==> config.mk <==
export PLATFORM = ihp-sg13g2
export DESIGN_NAME = encoder_4to2
export DESIGN_NICKNAME = d
export VERILOG_FILES = /design/src/rtl/encoder_4to2_pkg.sv /design/src/rtl/encoder_4to2_enc_fifo.sv /design/src/rtl/encoder_4to2.sv
export SDC_FILE = /design/constraint.sdc
export NUM_CORES = 1
export LEC_CHECK = 0
export BUFFER_PORTS_ARGS = -buffer_cell sg13g2_buf_2
export CORE_AREA = 30 30 93 96
export DETAILED_ROUTE_END_ITERATION = 8
export DIE_AREA = 0 0 123 126
export PLACE_DENSITY = 0.86
export SYNTH_ARGS = -nofsm -noshare
export SYNTH_HDL_FRONTEND = slang
export SYNTH_SLANG_ARGS = --single-unit
==> constraint.sdc <==
create_clock -name clk -period 1.5 [get_ports clk]
set_clock_uncertainty 0.15 [all_clocks]
set_input_delay 0.075 -clock clk [delete_from_list [all_inputs] [get_ports clk]]
set_output_delay 0.075 -clock clk [all_outputs]
set_load 0.01 [all_outputs]
==> src/rtl/encoder_4to2_pkg.sv <==
// rtl/encoder_4to2_pkg.sv - shared types, widths and encode helpers for encoder_4to2
package encoder_4to2_pkg;

    localparam int ENC_W       = 2;
    localparam int ERR_CNT_W   = 8;
    localparam int ERR_CNT_MAX = 255;

    typedef enum logic [1:0] {
        EMPTY  = 2'd0,
        ACTIVE = 2'd1,
        FULL   = 2'd2
    } enc_state_t;

    // Priority encode: the highest asserted line wins when several are high.
    function automatic logic [ENC_W-1:0] highest_index(input logic [3:0] lines);
        logic [ENC_W-1:0] idx;
        idx = '0;
        for (int k = 0; k < 4; k++) begin
            if (lines[k]) begin
                idx = ENC_W'(k);
            end
        end
        return idx;
    endfunction

    function automatic logic is_one_hot(input logic [3:0] lines);
        return (lines != 4'b0000) && ((lines & (lines - 4'd1)) == 4'b0000);
    endfunction

endpackage

==> src/rtl/encoder_4to2_enc_fifo.sv <==
// rtl/encoder_4to2_enc_fifo.sv - encoded-index FIFO storage, pointers and occupancy
module enc_fifo
    import encoder_4to2_pkg::*;
#(
    parameter int DEPTH = 2,
    parameter int W     = ENC_W
) (
    input  logic                     clk,
    input  logic                     rst_n,
    input  logic                     push,
    input  logic                     pop,
    input  logic [W-1:0]             wdata,
    output logic [W-1:0]             rdata,
    output logic [$clog2(DEPTH):0]   count
);

    localparam int AW = $clog2(DEPTH);
    localparam int CW = AW + 1;

    logic [W-1:0]  mem [DEPTH];
    logic [AW-1:0] wr_ptr;
    logic [AW-1:0] rd_ptr;

    // Storage is cleared on reset so the head reads as zero until the first push.
    always_ff @(posedge clk) begin
        if (!rst_n) begin
            for (int i = 0; i < DEPTH; i++) begin
                mem[i] <= '0;
            end
            wr_ptr <= '0;
            rd_ptr <= '0;
            count  <= '0;
        end else begin
            if (push) begin
                mem[wr_ptr] <= wdata;
                wr_ptr      <= wr_ptr + AW'(1);
            end
            if (pop) begin
                rd_ptr <= rd_ptr + AW'(1);
            end
            case ({push, pop})
                2'b10:   count <= count + CW'(1);
                2'b01:   count <= count - CW'(1);
                default: count <= count;
            endcase
        end
    end

    assign rdata = mem[rd_ptr];

endmodule

==> src/rtl/encoder_4to2.sv <==
// rtl/encoder_4to2.sv - 4-to-2 request encoder with error counting and output FIFO
module encoder_4to2
    import encoder_4to2_pkg::*;
#(
    parameter int DEPTH = 2
) (
    input  logic                 clk,
    input  logic                 rst_n,
    input  logic                 enc_in_0,
    input  logic                 enc_in_1,
    input  logic                 enc_in_2,
    input  logic                 enc_in_3,
    input  logic                 in_valid,
    output logic                 in_ready,
    output logic [ENC_W-1:0]     enc_out,
    output logic                 out_valid,
    input  logic                 out_ready,
    output logic                 err,
    output logic [ERR_CNT_W-1:0] err_cnt
);

    localparam int CW = $clog2(DEPTH) + 1;

    enc_state_t       state;
    logic [3:0]       lines;
    logic             accept;
    logic             push;
    logic             pop;
    logic             bad;
    logic             full;
    logic [CW-1:0]    count;
    logic [ENC_W-1:0] head;

    assign lines  = {enc_in_3, enc_in_2, enc_in_1, enc_in_0};
    assign full   = (state == FULL);

    // Gating with rst_n keeps the input side closed during reset cycles.
    assign in_ready = rst_n && (!full || out_ready);
    assign accept   = in_valid && in_ready;
    assign pop      = out_valid && out_ready;
    assign push     = accept && (lines != 4'b0000);
    assign bad      = accept && !is_one_hot(lines);

    enc_fifo #(
        .DEPTH (DEPTH),
        .W     (ENC_W)
    ) u_fifo (
        .clk   (clk),
        .rst_n (rst_n),
        .push  (push),
        .pop   (pop),
        .wdata (highest_index(lines)),
        .rdata (head),
        .count (count)
    );

    always_ff @(posedge clk) begin
        if (!rst_n) begin
            state <= EMPTY;
        end else begin
            case (state)
                EMPTY: begin
                    if (push) begin
                        state <= ACTIVE;
                    end
                end
                ACTIVE: begin
                    if (push && !pop && count == CW'(DEPTH - 1)) begin
                        state <= FULL;
                    end else if (pop && !push && count == CW'(1)) begin
                        state <= EMPTY;
                    end
                end
                FULL: begin
                    if (pop && !push) begin
                        state <= ACTIVE;
                    end
                end
                default: state <= EMPTY;
            endcase
        end
    end

    assign out_valid = (state != EMPTY);
    assign enc_out   = head;

    always_ff @(posedge clk) begin
        if (!rst_n) begin
            err     <= 1'b0;
            err_cnt <= '0;
        end else begin
            err <= bad;
            if (bad && err_cnt != ERR_CNT_W'(ERR_CNT_MAX)) begin
                err_cnt <= err_cnt + ERR_CNT_W'(1);
            end
        end
    end

endmodule

==> impl_metrics.toml <==
[status]
status = "complete, no violations"

[route]
ant_nets = 0
drtIter0Drc = 60
routed_wl_um = 3540
wl_metal2_um = 2250
wl_per_cell_um = 21.2
dr_wl_metal4_um = 42
drc = 0
dr.pass1.iters = 4
viasPerCell = 5.56
wl_metal3_um = 1250
routed.top_layer = "Metal4"
vias = 928

[clock_network]
cts_tree = "built"
worstSkewPairLatency_ps = 190
clkSinkCount = 20
clk_pin_slew_ps = 60
h-tree-depth = 2
ctsLongestPathBuffers = 2
cts_made_buffers = 5
ctsRootBufferMaster = "buf_2"

[layout]
multi_input_area_sq_um = 900
area_growth_pct = 18.3
nFillCells = 218
n_antenna_cell = 0
seqCellArea_sq_um = 980
layout_common_cells = "buf_2, dfrbpq_1, tiehi"
final_nets = 177
stdcell_area_sq_um = 2360
final_common_cell = "buf_2"
finalNonFillerCells = 167
layout-drive-gt1-share = 0.186

[sta]
fmax_ghz = 0.712
setup_tns_ps = 0
min_period_ps = 1400
hold_viol = 0
worstMarginPinSlew_ps = 250
finalMaxSlewViolations = 0
slew_headroom = 0.900
rsz0062_at_grt = "false"
post-route-period-util = 0.936
setup_viol = 0
drv_fanout = 0

[power]
p_comb_frac = 0.099
p_per_area_nw_per_um2 = 443
power.leakage_nw = 114
p_switching_mw = 0.177
peakVddDrop_mv = 4.31
p_sw_frac = 0.169
sequentialPowerShare = 0.736
p_int_mw = 0.867
power_frac_clock = 0.164

[floorplan]
row_count = 17
tap_cells = 0
core_sq_um = 4010
io_pins = 21
die_y_um = 126
die_area_sq_um = 15500
dieWidth_um = 123
start_util = 0.497

[yosys]
yosysUniqueCellTypes = 30
yosysWarningCount = 1
synth-seq-area-share = 0.491
synth_cells = 120
ys.flop_type = "dfrbpq_1"
ys_seq_elements = 20
syn-cell-area_sq_um = 1990
synth.avg_cell_area_sq_um = 16.6

[worst_setup_path]
critPathMaxFanout = 7
cp_data_required_time_ps = 1420
path_class = "input pin to flop"
critPathCaptureType = "flop"
critPathLaunchType = "input pin"
arrival_ps = 1320

[place]
placed_cells = 159
finalWeightedCongestion = 0.470
dpl.hpwl_um = 2840
place_area_sq_um = 2280
io_buffers = 20

[global_route]
grt_usage = 0.0313
grt_pass1_wl_um = 5430
grt_remaining_overflow = 0
antenna_found_initial = 0
grt_pass1_vias = 896
grt_max_degree = 9

[worst_hold_path]
hp-class = "input pin to flop"

[run]
maxCapViolations = 0
-- per-layer routing --
layer | vias up | GRT usage
Metal3 | 12 | 0.0428
Metal4 | 0 | 0
Metal1 | 505 | -
Metal5 | - | 0
Metal2 | 411 | 0.0884
-- repair_timing --
action,4_1_cts,5_1_grt
hold buffers,1,0
setup endpoints to repair,0,3
endpoints found under the hold margin,1,0
resized for setup,0,1
setup buffers,0,2
-- state kept, by name, summed over array words and instances, names as in the netlist, named ones only --
| name | cells |
|---|---|
| err_cnt | 8 |
| state | 2 |
| u_fifo.mem | 4 |
| u_fifo.wr_ptr | 1 |
| err | 1 |
| u_fifo.rd_ptr | 1 |
| u_fifo.count | 2 |
-- worst max-delay path: stages --
cell,delay [ps]
dlygate4sd3_1,340
buf_2,90
inv_1,80
a221oi_1,160
o21ai_1,160
buf_1,160
or3_1,170
a21oi_1,60
-- cells by family after synthesis --
kind of cell | count (synthesis) | share of synthesized area
compound gates | 23 | 0.116
xor+xnor | 6 | 0.0437
buf+inv | 12 | 0.0537
flops | 20 | 0.491
mux | 5 | 0.0455
other cells | 1 | 0.00364
simple gates | 53 | 0.247
-- final timing paths --
kind,from,end,cells past startpoint,slack (ps)
max,out_ready,err_cnt[3],8,100
min,enc_in_3,u_fifo.mem[1][1],3,20
max reg2reg,err_cnt[0],err_cnt[5],5,170
min reg2reg,u_fifo.mem[0][1],u_fifo.mem[0][1],2,160
-- synthesized netlist by cell type, types with 3 or more instances --
cell type | n | area share
nand3_1 | 7 | 0.032
a21oi_1 | 7 | 0.032
dfrbpq_1 | 20 | 0.49
mux2_1 | 5 | 0.045
nand2b_1 | 3 | 0.014
or3_1 | 3 | 0.019
xnor2_1 | 5 | 0.036
o21ai_1 | 11 | 0.050
inv_1 | 7 | 0.019
nand2_1 | 13 | 0.047
a221oi_1 | 3 | 0.022
and2_1 | 4 | 0.018
nor2_1 | 8 | 0.029
nand4_1 | 3 | 0.016
-- power by group through the flow --
| stage | clock network (mW) | registers, mW | logic [mW] |
|---|---|---|---|
| 2_1_floorplan | 0 | 0.777 | 0.0696 |
| 3_3_place_gp | 0 | 0.779 | 0.0962 |
| 3_5_place_dp | 0 | 0.780 | 0.0995 |
| 4_1_cts | 0.175 | 0.769 | 0.102 |
| 5_1_grt | 0.193 | 0.769 | 0.117 |
| 6_report | 0.171 | 0.769 | 0.104 |
-- area by class of cell --
class	instances	share of cell area
timing repair buffer	28	0.106
inverter	7	0.0162
sequential	20	0.415
tie	20	0.0615
clock buffer	5	0.0192
multi-input combinational	87	0.382
-- through the flow --
stage | util | total power [mW] | setup slack, ps | hold slack (ps)
6_report | 0.588 | 1.04 | 96.4 | 16.2
5_1_grt | 0.588 | 1.08 | 50.2 | 26.7
4_1_cts | 0.584 | 1.05 | 71.3 | 10.6
3_5_place_dp | 0.569 | 0.880 | 153 | 144
3_3_place_gp | 0.569 | 0.875 | 216 | 134
2_1_floorplan | - | 0.847 | 318 | 46.5
No activity file was read; power rests on OpenSTA's default activity.
